This design was run with a modified .lib file in place of the original IHP SG13G2 PDK's. Gate delays, capacitances and power were changed (see the excerpt below), so these are not the results of the original IHP SG13G2. The PDK's .lef, .gds and wire RC files are unchanged.

<file path="src/rtl/mem_access_unit.sv">
// mem_access_unit: MEM-stage load/store unit (MISALIGN_TRAP_EN traps misaligned accesses instead of aligning them).
// Latency 3 cycles minimum, +1 per DMEM_BUSYWAIT cycle; BUSYWAIT stalls the pipeline until the DONE cycle.
module mem_access_unit #(
  parameter int MAX_WAIT = 0,
  parameter int CNT_W    = 8
) (
  input  logic        CLK,
  input  logic        RESET,
  input  logic        MEM_READ,
  input  logic        MEM_WRITE,
  input  logic [2:0]  FUNC3,
  input  logic [31:0] ADDRESS,
  input  logic [31:0] WRITE_DATA,
  output logic [31:0] READ_DATA,
  output logic        BUSYWAIT,
  output logic        MISALIGNED,
  output logic        TIMEOUT,
  output logic        DMEM_READ,
  output logic        DMEM_WRITE,
  output logic [29:0] DMEM_ADDRESS,
  output logic [31:0] DMEM_WRITEDATA,
  output logic [3:0]  DMEM_BYTE_EN,
  input  logic [31:0] DMEM_READDATA,
  input  logic        DMEM_BUSYWAIT
);

  typedef enum logic [1:0] {IDLE, ACCESS, DONE} state_t;
  state_t state, state_nx;

  logic             request, is_byte, is_half, is_word, misaligned_req, start, timeout_hit;
  logic [31:0]      acc_addr, st_data, ld_data;
  logic [3:0]       st_be;
  logic [31:0]      addr_q, wdata_q, read_data_q;
  logic [2:0]       func3_q;
  logic [3:0]       be_q;
  logic             rd_q, timeout_q;
  logic [CNT_W-1:0] wait_cnt;
  logic [7:0]       byte_sel;
  logic [15:0]      half_sel;

  assign request = MEM_READ | MEM_WRITE;
  assign is_byte = (FUNC3[1:0] == 2'b00);
  assign is_half = (FUNC3[1:0] == 2'b01);
  assign is_word = FUNC3[1];

`ifdef MISALIGN_TRAP_EN
  assign misaligned_req = request & ((is_half & ADDRESS[0]) | (is_word & (|ADDRESS[1:0])));
  assign acc_addr       = ADDRESS;
`else
  // Without the trap, misaligned halves/words are silently aligned down.
  assign misaligned_req = 1'b0;
  assign acc_addr       = {ADDRESS[31:2], ADDRESS[1] & ~is_word, ADDRESS[0] & ~is_word & ~is_half};
`endif

  assign start       = (state == IDLE) & request & ~misaligned_req;
  assign timeout_hit = (MAX_WAIT != 0) && DMEM_BUSYWAIT && (wait_cnt == CNT_W'(MAX_WAIT - 1));

  always_comb begin
    st_data = WRITE_DATA;
    st_be   = 4'b1111;
    if (!MEM_READ) begin
      if (is_byte) begin
        st_data = {4{WRITE_DATA[7:0]}};
        st_be   = 4'b0001 << acc_addr[1:0];
      end else if (is_half) begin
        st_data = {2{WRITE_DATA[15:0]}};
        st_be   = acc_addr[1] ? 4'b1100 : 4'b0011;
      end
    end
  end

  always_ff @(posedge CLK or posedge RESET) begin
    if (RESET) state <= IDLE;
    else       state <= state_nx;
  end

  always_comb begin
    state_nx = state;
    case (state)
      IDLE:    if (start) state_nx = ACCESS;
      ACCESS:  if (!DMEM_BUSYWAIT || timeout_hit) state_nx = DONE;
      DONE:    state_nx = IDLE;
      default: state_nx = IDLE;
    endcase
  end

  // Reset gates the combinational outputs so the stall releases without a clock edge.
  always_comb begin
    BUSYWAIT   = ~RESET & (((state == IDLE) & request & ~misaligned_req) | (state == ACCESS));
    MISALIGNED = ~RESET & (state == IDLE) & misaligned_req;
    DMEM_READ  = (state == ACCESS) & rd_q;
    DMEM_WRITE = (state == ACCESS) & ~rd_q;
    READ_DATA  = MISALIGNED ? 32'h0 : read_data_q;
  end

  assign DMEM_ADDRESS   = addr_q[31:2];
  assign DMEM_WRITEDATA = wdata_q;
  assign DMEM_BYTE_EN   = be_q;
  assign TIMEOUT        = timeout_q;

  always_comb begin
    byte_sel = DMEM_READDATA[8*addr_q[1:0] +: 8];
    half_sel = addr_q[1] ? DMEM_READDATA[31:16] : DMEM_READDATA[15:0];
    case (func3_q)
      3'b000:  ld_data = {{24{byte_sel[7]}}, byte_sel};
      3'b001:  ld_data = {{16{half_sel[15]}}, half_sel};
      3'b100:  ld_data = {24'h0, byte_sel};
      3'b101:  ld_data = {16'h0, half_sel};
      default: ld_data = DMEM_READDATA;
    endcase
  end

  always_ff @(posedge CLK or posedge RESET) begin
    if (RESET) begin
      addr_q      <= '0;
      wdata_q     <= '0;
      be_q        <= '0;
      func3_q     <= '0;
      rd_q        <= 1'b0;
      wait_cnt    <= '0;
      timeout_q   <= 1'b0;
      read_data_q <= '0;
    end else begin
      if (start) begin
        addr_q   <= acc_addr;
        wdata_q  <= st_data;
        be_q     <= st_be;
        func3_q  <= FUNC3;
        rd_q     <= MEM_READ;
        wait_cnt <= '0;
      end else if (state == ACCESS) begin
        wait_cnt <= wait_cnt + 1'b1;
      end
      timeout_q <= (state == ACCESS) & timeout_hit;
      if (state == ACCESS && timeout_hit)
        read_data_q <= '0;
      else if (state == ACCESS && !DMEM_BUSYWAIT && rd_q)
        read_data_q <= ld_data;
    end
  end

endmodule

</file>
<file path="config.mk">
export PLATFORM = ihp-sg13g2
export DESIGN_NAME = mem_access_unit
export DESIGN_NICKNAME = d
export VERILOG_FILES = /design/src/rtl/mem_access_unit.sv
export SDC_FILE = /design/constraint.sdc
export NUM_CORES = 1
export LEC_CHECK = 0
export BUFFER_PORTS_ARGS = -buffer_cell sg13g2_buf_2
export CORE_MARGIN = 25
export CORE_UTILIZATION = 30
export DETAILED_ROUTE_END_ITERATION = 10
export LIB_FILES = /design/modified/sg13g2_stdcell_typ_1p20V_25C.lib
export PLACE_DENSITY = 0.6
export SYNTH_ARGS = -nofsm -noshare
export SYNTH_HDL_FRONTEND = slang
export SYNTH_SLANG_ARGS = --single-unit
</file>
<file path="constraint.sdc">
create_clock -name CLK -period 5.65 [get_ports CLK]
set_clock_uncertainty 0.2 [all_clocks]
set_input_delay 1.13 -clock CLK [delete_from_list [all_inputs] [get_ports CLK]]
set_output_delay 1.13 -clock CLK [all_outputs]
set_load 0.03 [all_outputs]
</file>
<file path="ihp-sg13g2_excerpts/config.mk">
# Excerpt of ihp-sg13g2/config.mk
# The design's config.mk overrides what is set with ?=.
export DONT_USE_CELLS += \
sg13g2_lgcp_1 \
sg13g2_sighold \
sg13g2_slgcp_1 \
sg13g2_dfrbp_2
export CORE_MARGIN ?= 17.5
export PLACE_DENSITY ?= 0.65
export MIN_ROUTING_LAYER    ?= Metal2
export MAX_ROUTING_LAYER    ?= Metal5
</file>
<file path="ihp-sg13g2_excerpts/tech.lef">
# Excerpt of ihp-sg13g2/lef/sg13g2_tech.lef
LAYER Metal2
  TYPE ROUTING ;
  DIRECTION VERTICAL ;
  PITCH 0.48 ;
  WIDTH 0.20 ;
END Metal2
LAYER Metal3
  TYPE ROUTING ;
  DIRECTION HORIZONTAL ;
  PITCH 0.42 ;
  WIDTH 0.20 ;
END Metal3
LAYER Metal4
  TYPE ROUTING ;
  DIRECTION VERTICAL ;
  PITCH 0.48 ;
  WIDTH 0.20 ;
END Metal4
LAYER Metal5
  TYPE ROUTING ;
  DIRECTION HORIZONTAL ;
  PITCH 0.42 ;
  WIDTH 0.20 ;
END Metal5
# Excerpt of ihp-sg13g2/lef/sg13g2_stdcell.lef
SITE CoreSite
  CLASS CORE ;
  SIZE 0.48 BY 3.78 ;
END CoreSite
</file>
<file path="ihp-sg13g2_excerpts/setRC.tcl">
# Excerpt of ihp-sg13g2/setRC.tcl
# Resistance in kohm and capacitance in pF, per um of wire. Final timing uses extracted values instead.
set_layer_rc -layer Metal2 -resistance 2.53519E-03 -capacitance 1.69121E-04
set_layer_rc -layer Metal3 -resistance 1.54329E-03 -capacitance 1.82832E-04
set_layer_rc -layer Metal4 -resistance 6.31424E-04 -capacitance 1.66454E-04
set_layer_rc -layer Metal5 -resistance 6.84051E-04 -capacitance 8.57431E-05
set_wire_rc -signal -resistance 2.07259E-03 -capacitance 1.73072E-04
set_wire_rc -clock -resistance 2.48603E-03 -capacitance 1.44812E-04
</file>
<file path="ihp-sg13g2_excerpts/modified/cells.lib">
/* Modified .lib (not the original IHP SG13G2 values) */
/* An excerpt, not the whole library; the values are the modified ones that the flow read. It holds,
   for a selection of cell families, the type with the most instances after synthesis (run 1). It
   also covers part of the worst setup path after layout (run 1). Some of that path's arcs have
   their delay table, with only the index points near the path's slews and loads. The other tables
   are samples, cut to their first index points. Other cells, attributes and tables are omitted. */
/* /design/modified/sg13g2_stdcell_typ_1p20V_25C.lib (modified) */
library (sg13g2_stdcell_typ_1p20V_25C) {
  delay_model : table_lookup;
  capacitive_load_unit (1,pf);
  leakage_power_unit : "1pW";
  time_unit : "1ns";
  voltage_unit : "1V";
  nom_voltage : 1.2;
  power_lut_template (POWER_7x7ds1) {
    variable_1 : input_transition_time;
    variable_2 : total_output_net_capacitance;
  }
  lu_table_template (TIMING_DELAY_7x7ds1) {
    variable_1 : input_net_transition;
    variable_2 : total_output_net_capacitance;
  }
  power_lut_template (passive_POWER_7x1ds1) {
    variable_1 : input_transition_time;
  }
  cell (sg13g2_a21oi_1) {
    area : 9.072;
    cell_leakage_power : 138.517;
    pin (Y) {
      direction : "output";
      function : "!((A1*A2)+B1)";
      timing () {
        related_pin : "A2";
        timing_sense : negative_unate;
        timing_type : combinational;
        cell_rise (TIMING_DELAY_7x7ds1) {
          index_1 ("0.0966, 0.174, 0.3294");
          index_2 ("0.001, 0.0234, 0.039");
          values ( \
            "0.146299, 0.386561, 0.54582", \
            "0.176239, 0.435558, 0.59635", \
            "0.215354, 0.52194, 0.693134" \
          );
        }
      }
      internal_power () {
        related_pin : "B1";
        rise_power (POWER_7x7ds1) {
          index_1 ("0.0186, 0.0966, 0.174");
          index_2 ("0.001, 0.0234, 0.039");
          values ( \
            "0.00233707, 0.00280336, 0.00276035", \
            "0.00227512, 0.00254401, 0.00259406", \
            "0.0024356, 0.00246423, 0.00252624" \
          );
        }
      }
    }
    pin (A1) {
      direction : "input";
      capacitance : 0.00289336;
    }
    pin (A2) {
      direction : "input";
      capacitance : 0.00292751;
    }
    pin (B1) {
      direction : "input";
      capacitance : 0.00276316;
    }
  }
  cell (sg13g2_and2_1) {
    area : 9.072;
    cell_leakage_power : 222.928;
    pin (X) {
      direction : "output";
      function : "(A*B)";
      timing () {
        related_pin : "A";
        timing_sense : positive_unate;
        timing_type : combinational;
        cell_rise (TIMING_DELAY_7x7ds1) {
          index_1 ("0.0186, 0.0966, 0.174");
          index_2 ("0.001, 0.0234, 0.039");
          values ( \
            "0.118673, 0.241797, 0.320025", \
            "0.176292, 0.301159, 0.379251", \
            "0.214104, 0.340449, 0.418946" \
          );
        }
      }
    }
    pin (A) {
      direction : "input";
      capacitance : 0.0030765;
    }
    pin (B) {
      direction : "input";
      capacitance : 0.00306871;
    }
  }
  cell (sg13g2_buf_1) {
    area : 7.2576;
    cell_leakage_power : 165.475;
    pin (X) {
      direction : "output";
      function : "A";
    }
    pin (A) {
      direction : "input";
      capacitance : 0.00208232;
    }
  }
  cell (sg13g2_buf_2) {
    area : 9.072;
    pin (X) {
      direction : "output";
      function : "A";
      timing () {
        related_pin : "A";
        timing_sense : positive_unate;
        timing_type : combinational;
        cell_rise (TIMING_DELAY_7x7ds1) {
          index_1 ("0.0186, 0.0966, 0.174");
          index_2 ("0.001, 0.0468, 0.078");
          values ( \
            "0.0700854, 0.157753, 0.212459", \
            "0.116886, 0.205904, 0.26055", \
            "0.147166, 0.238036, 0.292766" \
          );
        }
      }
    }
    pin (A) {
      direction : "input";
      capacitance : 0.00240972;
    }
  }
  cell (sg13g2_dfrbpq_1) {
    area : 48.9888;
    cell_leakage_power : 730.038;
    pin (Q) {
      direction : "output";
      function : "IQ";
      timing () {
        related_pin : "CLK";
        timing_sense : non_unate;
        timing_type : rising_edge;
        cell_rise (TIMING_DELAY_7x7ds1) {
          index_1 ("0.0186, 0.0966");
          index_2 ("0.001, 0.0234");
          values ( \
            "0.257915, 0.365567", \
            "0.319907, 0.428508" \
          );
        }
      }
    }
    pin (CLK) {
      direction : "input";
      capacitance : 0.00293586;
      internal_power () {
        rise_power (passive_POWER_7x1ds1) {
          index_1 ("0.0186, 0.0966");
          values ( \
            "0.0082851, 0.00799537" \
          );
        }
      }
    }
    pin (D) {
      direction : "input";
      capacitance : 0.0015048;
    }
    pin (RESET_B) {
      direction : "input";
      capacitance : 0.00539186;
    }
    ff (IQ,IQN) {
      clear : "RESET_B'";
      clocked_on : "CLK";
      next_state : "D";
    }
  }
  cell (sg13g2_inv_1) {
    area : 5.4432;
    cell_leakage_power : 55.4428;
    pin (Y) {
      direction : "output";
      function : "!(A)";
      timing () {
        related_pin : "A";
        timing_sense : negative_unate;
        timing_type : combinational;
        cell_rise (TIMING_DELAY_7x7ds1) {
          index_1 ("0.0186, 0.0966");
          index_2 ("0.001, 0.0234");
          values ( \
            "0.0238551, 0.0984804", \
            "0.0462067, 0.14776" \
          );
        }
      }
    }
    pin (A) {
      direction : "input";
      capacitance : 0.00272408;
    }
  }
  cell (sg13g2_mux2_1) {
    area : 18.144;
    cell_leakage_power : 438.483;
    pin (X) {
      direction : "output";
      function : "(!S*A0)+(S*A1)";
      timing () {
        related_pin : "A0";
        timing_sense : positive_unate;
        timing_type : combinational;
        cell_rise (TIMING_DELAY_7x7ds1) {
          index_1 ("0.0186, 0.0966");
          index_2 ("0.001, 0.0234, 0.039");
          values ( \
            "0.103424, 0.195873, 0.253983", \
            "0.149915, 0.242799, 0.301036" \
          );
        }
      }
      internal_power () {
        related_pin : "S";
        rise_power (POWER_7x7ds1) {
          index_1 ("0.0186, 0.0966");
          index_2 ("0.001, 0.0234, 0.039");
          values ( \
            "0.00599067, 0.00624186, 0.00626001", \
            "0.00593038, 0.00616884, 0.00620739" \
          );
        }
      }
    }
    pin (A0) {
      direction : "input";
      capacitance : 0.00266933;
    }
    pin (A1) {
      direction : "input";
      capacitance : 0.00276923;
    }
    pin (S) {
      direction : "input";
      capacitance : 0.0048483;
    }
  }
  cell (sg13g2_nand2_1) {
    area : 7.2576;
    cell_leakage_power : 103.994;
    pin (Y) {
      direction : "output";
      function : "!(A*B)";
    }
    pin (A) {
      direction : "input";
      capacitance : 0.00245304;
    }
    pin (B) {
      direction : "input";
      capacitance : 0.0025314;
    }
  }
  cell (sg13g2_nand2b_1) {
    area : 9.072;
    pin (Y) {
      direction : "output";
      function : "!(!A_N*B)";
      timing () {
        related_pin : "A_N";
        timing_sense : positive_unate;
        timing_type : combinational;
        cell_fall (TIMING_DELAY_7x7ds1) {
          index_1 ("0.0186, 0.0966");
          index_2 ("0.0234, 0.039");
          values ( \
            "0.153925, 0.216082", \
            "0.185742, 0.248048" \
          );
        }
      }
    }
    pin (A_N) {
      direction : "input";
      capacitance : 0.00190585;
    }
    pin (B) {
      direction : "input";
      capacitance : 0.00257156;
    }
  }
  cell (sg13g2_nor2_1) {
    area : 7.2576;
    pin (Y) {
      direction : "output";
      function : "!(A+B)";
      timing () {
        related_pin : "A";
        timing_sense : negative_unate;
        timing_type : combinational;
        cell_fall (TIMING_DELAY_7x7ds1) {
          index_1 ("0.0186, 0.0966");
          index_2 ("0.001, 0.0234");
          values ( \
            "0.0414925, 0.126488", \
            "0.0848706, 0.203358" \
          );
        }
      }
    }
    pin (A) {
      direction : "input";
      capacitance : 0.0026758;
    }
    pin (B) {
      direction : "input";
      capacitance : 0.00256877;
    }
  }
  cell (sg13g2_nor2b_1) {
    area : 9.072;
    cell_leakage_power : 114.627;
    pin (Y) {
      direction : "output";
      function : "!(A+!B_N)";
    }
    pin (A) {
      direction : "input";
      capacitance : 0.00257266;
    }
    pin (B_N) {
      direction : "input";
      capacitance : 0.00199402;
    }
  }
  cell (sg13g2_o21ai_1) {
    area : 9.072;
    cell_leakage_power : 149.435;
    pin (Y) {
      direction : "output";
      function : "!((A1+A2)*B1)";
      timing () {
        related_pin : "A1";
        timing_sense : negative_unate;
        timing_type : combinational;
        cell_rise (TIMING_DELAY_7x7ds1) {
          index_1 ("0.0186, 0.0966, 0.174");
          index_2 ("0.001, 0.0234, 0.039");
          values ( \
            "0.0868939, 0.290715, 0.430279", \
            "0.123953, 0.332842, 0.472774", \
            "0.148049, 0.368895, 0.509339" \
          );
        }
      }
    }
    pin (A1) {
      direction : "input";
      capacitance : 0.0028321;
    }
    pin (A2) {
      direction : "input";
      capacitance : 0.0028061;
    }
    pin (B1) {
      direction : "input";
      capacitance : 0.00269609;
    }
  }
  cell (sg13g2_or2_1) {
    area : 9.072;
    cell_leakage_power : 134.427;
    pin (X) {
      direction : "output";
      function : "(A+B)";
      timing () {
        related_pin : "A";
        timing_sense : positive_unate;
        timing_type : combinational;
        cell_rise (TIMING_DELAY_7x7ds1) {
          index_1 ("0.0186, 0.0966");
          index_2 ("0.001, 0.0234, 0.039");
          values ( \
            "0.057494, 0.124788, 0.169089", \
            "0.095401, 0.163229, 0.207584" \
          );
        }
      }
    }
    pin (A) {
      direction : "input";
      capacitance : 0.00283906;
    }
    pin (B) {
      direction : "input";
      capacitance : 0.00264169;
    }
  }
  cell (sg13g2_tielo) {
    area : 7.2576;
    cell_leakage_power : 107.597;
    pin (L_LO) {
      direction : "output";
      function : "0";
    }
  }
}
</file>
# results with the modified .lib
Use of the excerpt's cells after synthesis (run 1)
Cells by type: dfrbpq_1 (number 106, area 5192.8 um^2); mux2_1 (number 81, area 1469.7 um^2); buf_1 (number 37, area 268.5 um^2); inv_1 (number 37, area 201.4 um^2); a21oi_1 (number 35, area 317.5 um^2); nor2b_1 (number 21, area 190.5 um^2); o21ai_1 (number 18, area 163.3 um^2); nor2_1 (number 14, area 101.6 um^2); nand2_1 (number 12, area 87.1 um^2); buf_2 (number 11, area 99.8 um^2); nand2b_1 (number 5, area 45.4 um^2); or2_1 (number 3, area 27.2 um^2); and2_1 (number 2, area 18.1 um^2); tielo (number 1, area 7.3 um^2); other types (13) (number 101, area 1428.7 um^2); all cells (number 484, area 9618.9 um^2).

Cell delays on the worst setup path of the routed design (run 1)
With extracted wires. A load is pins plus wire; the timer also models wire resistance, so a delay can differ from the table's value at that load.

Path type: input to output. Arrival at the input port: 1.1300 ns.

Arcs: buf_2 (arc A to X, edge in and out rise to rise, input wire delay 0.0001 ns, input slew 0.0002 ns, fanout 4, load capacitance 0.0137 pF, arc delay 0.0833 ns, output arrival 1.2134 ns); nor2_1 (arc A to Y, edge in and out rise to fall, input wire delay 0.0000 ns, input slew 0.0471 ns, fanout 2, load capacitance 0.0055 pF, arc delay 0.0769 ns, output arrival 1.2904 ns); nand2b_1 (arc A_N to Y, edge in and out fall to fall, input wire delay 0.0000 ns, input slew 0.0532 ns, fanout 7, load capacitance 0.0328 pF, arc delay 0.2050 ns, output arrival 1.4954 ns); a21oi_1 (arc A2 to Y, edge in and out fall to rise, input wire delay 0.0003 ns, input slew 0.1969 ns, fanout 1, load capacitance 0.0031 pF, arc delay 0.2070 ns, output arrival 1.7027 ns); buf_2 (arc A to X, edge in and out rise to rise, input wire delay 0.0000 ns, input slew 0.1253 ns, fanout 1, load capacitance 0.0373 pF, arc delay 0.1986 ns, output arrival 1.9013 ns).

Arrival time: 1.9022 ns. Data required time: 4.3200 ns. Slack: 2.4178 ns.

# results with the modified .lib
==> flow_summary.json, run 1 <==
{
  "cp-end-kind": "output pin",
  "seq_area_um2": 5190,
  "setup_viol": 0,
  "dp_hpwl_um": 20100,
  "slew-limit-headroom": 0.717,
  "antenna_found_initial": 0,
  "synth_cells": 484,
  "finalHoldViolCount": 0,
  "worst_slew_pin_slew_ns": 0.709,
  "port_buffers": 204,
  "grt_pass1_vias": 4493,
  "startpoint_type": "input pin",
  "die_w_um": 229,
  "irDropWorstVdd_mv": 2.31,
  "status": "finished with violations",
  "path_clk_slew_ns": 0.04,
  "num_rows": 46,
  "drive_above_1_share": 0.325,
  "period_share": 0.572,
  "fmax_mhz": 309,
  "worstPathArrival_ns": 1.90,
  "vias": 4011,
  "r2r_end": "DMEM_WRITEDATA[29]",
  "rsz0062_at_grt": "no",
  "crit_fanout": 7,
  "drv_fanout": 1,
  "violations": "fanout limit",
  "diodes": 0,
  "track_usage": 0.0606,
  "initial_core_util": 0.310,
  "ff2ff_path_depth": 6,
  "p_per_area_nw_per_um2": 253,
  "cts-htree-levels": 4,
  "ant_nets": 0,
  "rrSetupSlack_ns": 3.00,
  "max_cap_violations": 0,
  "cts-root-buf": "buf_8",
  "synthFlopType": "dfrbpq_1",
  "nets": 798,
  "crit_required_ns": 4.32,
  "remaining_drc_errors": 0,
  "design_area_um2": 11800,
  "vias_per_cell": 5.75,
  "finalPower_w": 0.00299,
  "hold_buffers": 0,
  "wl_um": 23800,
  "synth_warnings": 1,
  "synth_area_per_cell_um2": 19.9,
  "cts_buffer_depth": 2,
  "seq_area_frac_synth": 0.540,
  "fillCellCount": 1957,
  "tap_cells": 0,
  "cp-startpoint": "MEM_READ",
  "synth.cell_area_um2": 9620,
  "leakage_nw": 2310,
  "die_h_um": 229,
  "initialDrtViolationCount": 157,
  "fp.coreArea_um2": 31000,
  "grt_pass1_wl_um": 34300,
  "cts_setup_buffers": 0,
  "synth-seq-cells": 106,
  "multi_input_comb_area_um2": 3380,
  "finalCriticalPeriod_ns": 3.23,
  "syn_to_final_growth_pct": 22.9,
  "gp_congestion": 0.606,
  "yosysUniqueCellTypes": 27,
  "timing.hold.ws_ns": 0.246,
  "dpl_cell_area_um2": 11000,
  "worstHoldPathType": "flop to flop",
  "clk_latency_ns": 0.37,
  "cts.sinks": 106,
  "grt-ovfl-total": 0,
  "setup_tns_ns": 0,
  "r2r_start": "state[1]",
  "pin_count": 207,
  "report.final.slew_viol_count": 0,
  "post_cts_resized": 0,
  "grt_start_max_net_pins": 17,
  "drt-wirelength-per-cell_um": 34.1,
  "first_pass_iters": 4,
  "tritoncts": "built",
  "die_area_um2": 52500,
  "crit_type": "input pin to output pin",
  "endpoint": "BUSYWAIT",
  "cts-buffers-inserted": 17
}
flip-flops by register name, summed over array words and instances, names as in the netlist:
register and count:
rd_q 1, func3_q 3, DMEM_WRITEDATA 32, state 2
DMEM_BYTE_EN 4, read_data_q 32, addr_q 32
worst min-delay path by stage:
stage / startpoint / slack (ns) / cells after the start / end
global route: DMEM_BYTE_EN[2] / 0.27 / 2 / DMEM_BYTE_EN[2]
detailed placement: DMEM_BYTE_EN[2] / 0.23 / 2 / DMEM_BYTE_EN[2]
finish: DMEM_BYTE_EN[2] / 0.25 / 2 / DMEM_BYTE_EN[2]
floorplan: state[0] / 0.25 / 2 / state[1]
global placement: read_data_q[4] / 0.22 / 2 / read_data_q[4]
CTS: DMEM_BYTE_EN[2] / 0.25 / 2 / DMEM_BYTE_EN[2]
cell families (layout without fill, tap and decap cells):
group	Yosys count	count (layout)	share of synthesized area
mux	82	82	0.155
simple gates	73	73	0.0658
flops	106	106	0.540
other cells	1	2	0.000755
buf+inv	106	319	0.108
compound gates	116	116	0.131
synthesized netlist by cell type, types with 11 or more instances:
cell,instances,area share
mux2_1,81,0.15
buf_2,11,0.010
nand2_1,12,0.0091
nor2_1,14,0.011
a21oi_1,35,0.033
a221oi_1,16,0.024
a22oi_1,27,0.030
buf_8,11,0.027
a21o_1,20,0.026
buf_1,37,0.028
inv_1,37,0.021
o21ai_1,18,0.017
dfrbpq_1,106,0.54
nor2b_1,21,0.020
critical path, cell delays in order:
cell	delay, ns
buf_2	0.08
nor2_1	0.08
nand2b_1	0.20
a21oi_1	0.21
buf_2	0.20
placed cells by master, fill, tap and decap left out, drive strengths merged, types with 3 or more instances in the layout:
cell type and count:
mux2 82, nand2 12, or2 3, o21ai 18, nor2b 23, inv 43
and2 3, buf 276, a21o 20, a21oi 35, nor2 15, nand2b 5
a22oi 27, a221oi 16, nor3 8, dfrbpq 106
stage by stage:
step / setup slack, ns / utilization / instances
after floorplan: 1.50 / - / 485
after global placement: 2.27 / 0.356 / 675
after detailed placement: 2.23 / 0.356 / 675
after CTS: 2.41 / 0.381 / 698
after global routing: 2.30 / 0.381 / 698
final: 2.42 / 0.381 / 698
report_power, final:
part           internal (W)  switching, W
clock network      0.000377      0.000212
logic              0.000418      0.000731
registers           0.00113      0.000118
total               0.00193       0.00106
layer usage:
metal	up-vias	routed length (um)	global-route usage
Metal5	-	0	0
Metal4	0	164	0
Metal1	2153	-	-
Metal3	42	12500	0.114
Metal2	1816	11200	0.129
cell type report:
class	instances	share of cell area
Clock buffer	17	0.0634
Clock inverter	6	0.00276
Inverter	37	0.0170
Multi-Input combinational cell	271	0.286
Sequential cell	106	0.439
Tie cell	2	0.00123
Timing Repair Buffer	259	0.190
Power figures use the tool's default switching activity.
==> run 2: changes to the inputs <==
--- a/config.mk
+++ b/config.mk
@@ -5,12 +5,13 @@
 export SDC_FILE = /design/constraint.sdc
 export NUM_CORES = 1
 export LEC_CHECK = 0
+export ABC_AREA = 1
 export BUFFER_PORTS_ARGS = -buffer_cell sg13g2_buf_2
 export CORE_MARGIN = 25
 export CORE_UTILIZATION = 30
 export DETAILED_ROUTE_END_ITERATION = 10
 export LIB_FILES = /design/modified/sg13g2_stdcell_typ_1p20V_25C.lib
-export PLACE_DENSITY = 0.6
+export PLACE_DENSITY = 0.61
 export SYNTH_ARGS = -nofsm -noshare
 export SYNTH_HDL_FRONTEND = slang
 export SYNTH_SLANG_ARGS = --single-unit
==> constraint.sdc (replaced) <==
create_clock -name CLK -period 2.8 [get_ports CLK]
set_clock_uncertainty 0.2 [all_clocks]
set_input_delay 0.56 -clock CLK [delete_from_list [all_inputs] [get_ports CLK]]
set_output_delay 0.56 -clock CLK [all_outputs]
set_load 0.03 [all_outputs]
# results with the modified .lib
==> run 2 against run 1 <==
Net effect:
- the flow still finishes with violations (fanout limit)
- largest cell class unchanged
- cell area increased by 8.9%
- flip-flop and latch count unchanged
- combinational power increased by 120%
- first-iteration DRC count increased by 61%
- total power increased by 110%
- global-route usage increased by 0.26 points
- clock-buffer cell count unchanged
- synthesized area increased by 8.1%
==> flow_summary.json, run 2 <==
{
  "status": "finished with violations",
  "violations": "fanout limit",
  "yosysUniqueCellTypes": 21,
  "timing.hold.ws_ns": 0.207,
  "final_common_cell": "nand2_1",
  "diodes": 0,
  "final_core_util": 0.383,
  "clk_latency_ns": 0.37,
  "leakage_nw": 2460,
  "layout_common_cells": "nand2_1, buf_2, dfrbpq_1",
  "synth_warnings": 1,
  "slowest_stage": "dfrbpq_1",
  "setup_viol": 0,
  "post_cts_resized": 0,
  "grt_pass1_vias": 5213,
  "grt_pass1_wl_um": 38400,
  "drive_above_1_share": 0.297,
  "worst_slew_pin_slew_ns": 0.520,
  "syn_to_final_growth_pct": 23.9,
  "vias": 4850,
  "finalCriticalPeriod_ns": 2.26,
  "remaining_drc_errors": 0,
  "synth_area_per_cell_um2": 14.7,
  "irDropWorstVdd_mv": 4.31,
  "seq_area_um2": 5190,
  "multi_input_comb_area_um2": 3860,
  "finalPower_w": 0.00630,
  "cp_cell_sequence": "nor2_1 > nand2_1 > inv_4 > o21ai_1 > inv_1 > buf_2",
  "period_share": 0.809,
  "synth_most_common_cell": "nand2_1",
  "synth.cell_area_um2": 10400,
  "crit_fanout": 7,
  "fmax_mhz": 442,
  "cts.sinks": 106,
  "synth_area_leader_cell": "dfrbpq_1",
  "synth-seq-cells": 106,
  "initialDrtViolationCount": 252,
  "worstPathArrival_ns": 1.50,
  "setup_tns_ns": 0,
  "crit_family": "simple AND/OR/NAND/NOR gates",
  "p_per_area_nw_per_um2": 489,
  "cp-end-kind": "output pin",
  "place_ws_ns": 0.550,
  "grt_start_max_net_pins": 17,
  "cp.buffers_inverters": 3,
  "ys_top_cells_by_area": "dfrbpq_1, nand2_1, mux2_1",
  "setup_ws_ns": 0.536,
  "hold_buffers": 0,
  "worstHoldPathType": "input pin to flop",
  "drt-wirelength-per-cell_um": 28.5,
  "rsz0062_at_grt": "no",
  "nets": 1036,
  "seq_area_frac_synth": 0.500,
  "fp.coreArea_um2": 33600,
  "grt-ovfl-total": 0,
  "finalHoldViolCount": 0,
  "die_h_um": 236,
  "synth_common_cells": "nand2_1, dfrbpq_1, inv_1",
  "cts-root-buf": "buf_8",
  "tritoncts": "built",
  "tap_cells": 0,
  "num_rows": 48,
  "slew-limit-headroom": 0.793,
  "wl_um": 26700,
  "startpoint_type": "flop",
  "max_cap_violations": 0,
  "crit_required_ns": 2.04,
  "crit_type": "flop to output pin",
  "cts_buffer_depth": 2,
  "antenna_found_initial": 0,
  "vias_per_cell": 5.18,
  "die_w_um": 236,
  "report.final.slew_viol_count": 0,
  "yosysTopAreaCellShare": 0.500,
  "ant_nets": 0,
  "dp_hpwl_um": 22400,
  "path_clk_slew_ns": 0.04,
  "fillCellCount": 2175,
  "die_area_um2": 55800,
  "synthFlopType": "dfrbpq_1",
  "initial_core_util": 0.309,
  "first_pass_iters": 4,
  "synth_cells": 706,
  "port_buffers": 204,
  "cts-buffers-inserted": 17,
  "drv_fanout": 1,
  "gp_congestion": 0.586,
  "max_stage_delay_ns": 0.30,
  "pin_count": 207,
  "cts_setup_buffers": 0,
  "track_usage": 0.0631,
  "cts-htree-levels": 4
}
-- run 2: logic make-up (layout without fill, tap and decap cells) --
kind of cell / count (synthesis) / in the layout / synth area share
flops: 106 / 106 / 0.500
other cells: 1 / 2 / 0.000698
buf+inv: 172 / 401 / 0.128
compound gates: 44 / 44 / 0.0384
simple gates: 345 / 345 / 0.267
mux: 38 / 38 / 0.0663
-- run 2: final cells by class --
type,count,area share
Clock buffer,17,0.0582
Clock inverter,6,0.00254
Inverter,108,0.0536
Multi-Input combinational cell,427,0.300
Sequential cell,106,0.403
Tie cell,2,0.00113
Timing Repair Buffer,270,0.181
-- run 2: metal layers --
layer	track usage	vias to the layer above	wire (um)
Metal1	-	2673	-
Metal5	0	-	0
Metal3	0.113	43	13100
Metal4	0	0	397
Metal2	0.142	2134	13200
-- run 2: final timing paths --
| path | start | to | slack [ns] | depth (start not counted) |
|---|---|---|---|---|
| min in group asynchronous | RESET | DMEM_WRITEDATA[12] | 0.58 | 3 |
| max | state[0] | BUSYWAIT | 0.54 | 6 |
| max reg2reg | func3_q[1] | read_data_q[31] | 0.76 | 11 |
| min reg2reg | read_data_q[3] | read_data_q[3] | 0.23 | 2 |
| max in group asynchronous | RESET | read_data_q[16] | 1.22 | 4 |
| min | FUNC3[2] | func3_q[2] | 0.21 | 3 |
-- run 2: stage by stage --
step           std cells  cell area [um^2]
3_3_place_gp         913             12100
3_5_place_dp         913             12100
2_1_floorplan        707             10400
6_report             936             12900
4_1_cts              936             12900
5_1_grt              936             12900
-- run 2: power breakdown --
| group | switching (W) | total (W) | internal [W] |
|---|---|---|---|
| Sequential | 0.000248 | 0.00254 | 0.00229 |
| Clock | 0.000451 | 0.00122 | 0.000762 |
| Combinational | 0.00164 | 0.00254 | 0.000900 |
| Total | 0.00234 | 0.00630 | 0.00396 |
-- run 2: tightest hold or removal path, cell delays in order --
cell and delay, ns:
buf_2 0.07, nand2_1 0.04, o21ai_1 0.05
==> run 3: changes to the inputs <==
==> constraint.sdc (replaced) <==
create_clock -name CLK -period 2 [get_ports CLK]
set_clock_uncertainty 0.2 [all_clocks]
set_input_delay 0.4 -clock CLK [delete_from_list [all_inputs] [get_ports CLK]]
set_output_delay 0.4 -clock CLK [all_outputs]
set_load 0.03 [all_outputs]
# results with the modified .lib
==> run 3 against run 2 <==
Net effect:
- sequential power is 40% higher
- the run still ends with fanout limit unresolved
- critical endpoint unchanged
- worst setup slack worse by 0.40 ns
- final cell count is 1.4% higher
- clock power is 39% higher
- wire length is 0.33% higher
- combinational power is 43% higher
- critical path type unchanged
- die area stayed put
- worst hold slack worse by 0.16 ns
==> flow_summary.json, run 3 (synthesis gave the netlist of run 2 again) <==
{
  "cp.buffers_inverters": 3,
  "syn_to_final_growth_pct": 25.6,
  "dp_hpwl_um": 22500,
  "slew-limit-headroom": 0.863,
  "ant_nets": 0,
  "status": "finished with violations",
  "die_area_um2": 55800,
  "fmax_mhz": 536,
  "cts-root-buf": "buf_8",
  "tritoncts": "built",
  "finalHoldViolCount": 0,
  "irDropWorstVdd_mv": 9.01,
  "crit_family": "flip-flops",
  "initialDrtViolationCount": 235,
  "max_stage_delay_ns": 0.31,
  "report.final.slew_viol_count": 0,
  "grt-ovfl-total": 0,
  "fp.coreArea_um2": 33600,
  "port_buffers": 204,
  "grt_pass1_vias": 5371,
  "rrSetupSlack_ns": 0.20,
  "cp-end-kind": "output pin",
  "r2r_start": "func3_q[1]",
  "worst_slew_pin_slew_ns": 0.344,
  "crit_type": "flop to output pin",
  "first_pass_iters": 4,
  "max_cap_violations": 0,
  "setup_ws_ns": 0.133,
  "leakage_nw": 2440,
  "path_depth": 6,
  "cts-htree-levels": 4,
  "pin_count": 207,
  "crit_required_ns": 1.40,
  "layout_common_cells": "nand2_1, buf_2, dfrbpq_1",
  "cts_buffer_depth": 2,
  "ff2ff_path_depth": 9,
  "vias_per_cell": 5.28,
  "startpoint_type": "flop",
  "slowest_stage": "dfrbpq_2",
  "die_w_um": 236,
  "hold-path-cell-count": 3,
  "drv_fanout": 1,
  "p_per_area_nw_per_um2": 679,
  "diodes": 0,
  "period_share": 0.933,
  "hold_path_end": "func3_q[2]",
  "r2r_end": "read_data_q[10]",
  "cp_cell_sequence": "nor2_2 > nand2_2 > inv_4 > o21ai_1 > inv_1 > buf_4",
  "violations": "fanout limit",
  "tap_cells": 0,
  "remaining_drc_errors": 0,
  "crit_fanout": 7,
  "grt_pass1_wl_um": 39200,
  "place_ws_ns": 0.206,
  "drive_above_1_share": 0.307,
  "wl_um": 26700,
  "cts.sinks": 106,
  "drt-wirelength-per-cell_um": 28.2,
  "worstHoldPathType": "input pin to flop",
  "worstPathArrival_ns": 1.27,
  "initial_core_util": 0.309,
  "finalCriticalPeriod_ns": 1.87,
  "grt_start_max_net_pins": 17,
  "hold_start": "FUNC3[2]",
  "final_common_cell": "nand2_1",
  "cts-buffers-inserted": 17,
  "setup_viol": 0,
  "vias": 5013,
  "antenna_found_initial": 0,
  "num_rows": 48,
  "nets": 1049,
  "path_clk_slew_ns": 0.04,
  "die_h_um": 236,
  "clk_latency_ns": 0.37,
  "gp_congestion": 0.584,
  "track_usage": 0.0642,
  "hold_buffers": 0,
  "finalPower_w": 0.00887
}
-- run 3: cell type report --
type | count | area, um^2
sequential | 106 | 5200
clock buffer | 17 | 749
inverter | 108 | 693
multi-input combinational | 427 | 3870
tie | 2 | 14.5
timing repair buffer | 283 | 2500
clock inverter | 6 | 32.7
fill | 2186 | 20600
-- run 3: where the power goes --
part	internal (W)	switching, W
logic	0.00131	0.00232
registers	0.00321	0.000341
clock network	0.00107	0.000625
-- run 3: per-stage QoR --
stage / area [um^2] / hold WS [ns] / cells / utilization / TNS (ns)
after global routing: 13100 / 0.0266 / 949 / 0.388 / -0.00629
after global placement: 12200 / 0.212 / 925 / 0.364 / 0
after detailed placement: 12200 / 0.216 / 925 / 0.364 / 0
final: 13100 / 0.0455 / 949 / 0.388 / 0
after CTS: 13000 / 0.0176 / 948 / 0.387 / 0
after floorplan: 10400 / 0.226 / 707 / - / 0
-- run 3: worst register-to-register path, stage by stage, from the launching register on --
cell and delay, ns:
dfrbpq_1 0.51, buf_2 0.26, buf_1 0.18, buf_1 0.21, nand2_1 0.07, nand2_1 0.04
inv_1 0.03, nand3_1 0.04, nand2_2 0.05, inv_2 0.03
-- run 3: how the worst max path moves through the flow --
stage / from / endpoint / slack (ns)
global placement: MEM_READ / DMEM_WRITEDATA[6] / 0.22
detailed placement: MEM_READ / DMEM_WRITEDATA[2] / 0.21
global route: state[1] / DMEM_READ / -0.006
CTS: state[0] / DMEM_READ / 0.02
floorplan: RESET / BUSYWAIT / 0.18
finish: state[1] / BUSYWAIT / 0.13
-- run 3: per-layer routing --
| metal | GRT usage | vias up | routed length (um) |
|---|---|---|---|
| Metal5 | 0 | - | 16 |
| Metal4 | 0 | 4 | 437 |
| Metal3 | 0.111 | 71 | 12900 |
| Metal2 | 0.149 | 2229 | 13300 |
| Metal1 | - | 2709 | - |
-- run 3: repair_timing --
action                     4_1_cts  5_1_grt
setup buffers                    0        1
pin swaps                        0        2
setup endpoints to repair        2        2
resized for setup                4        5
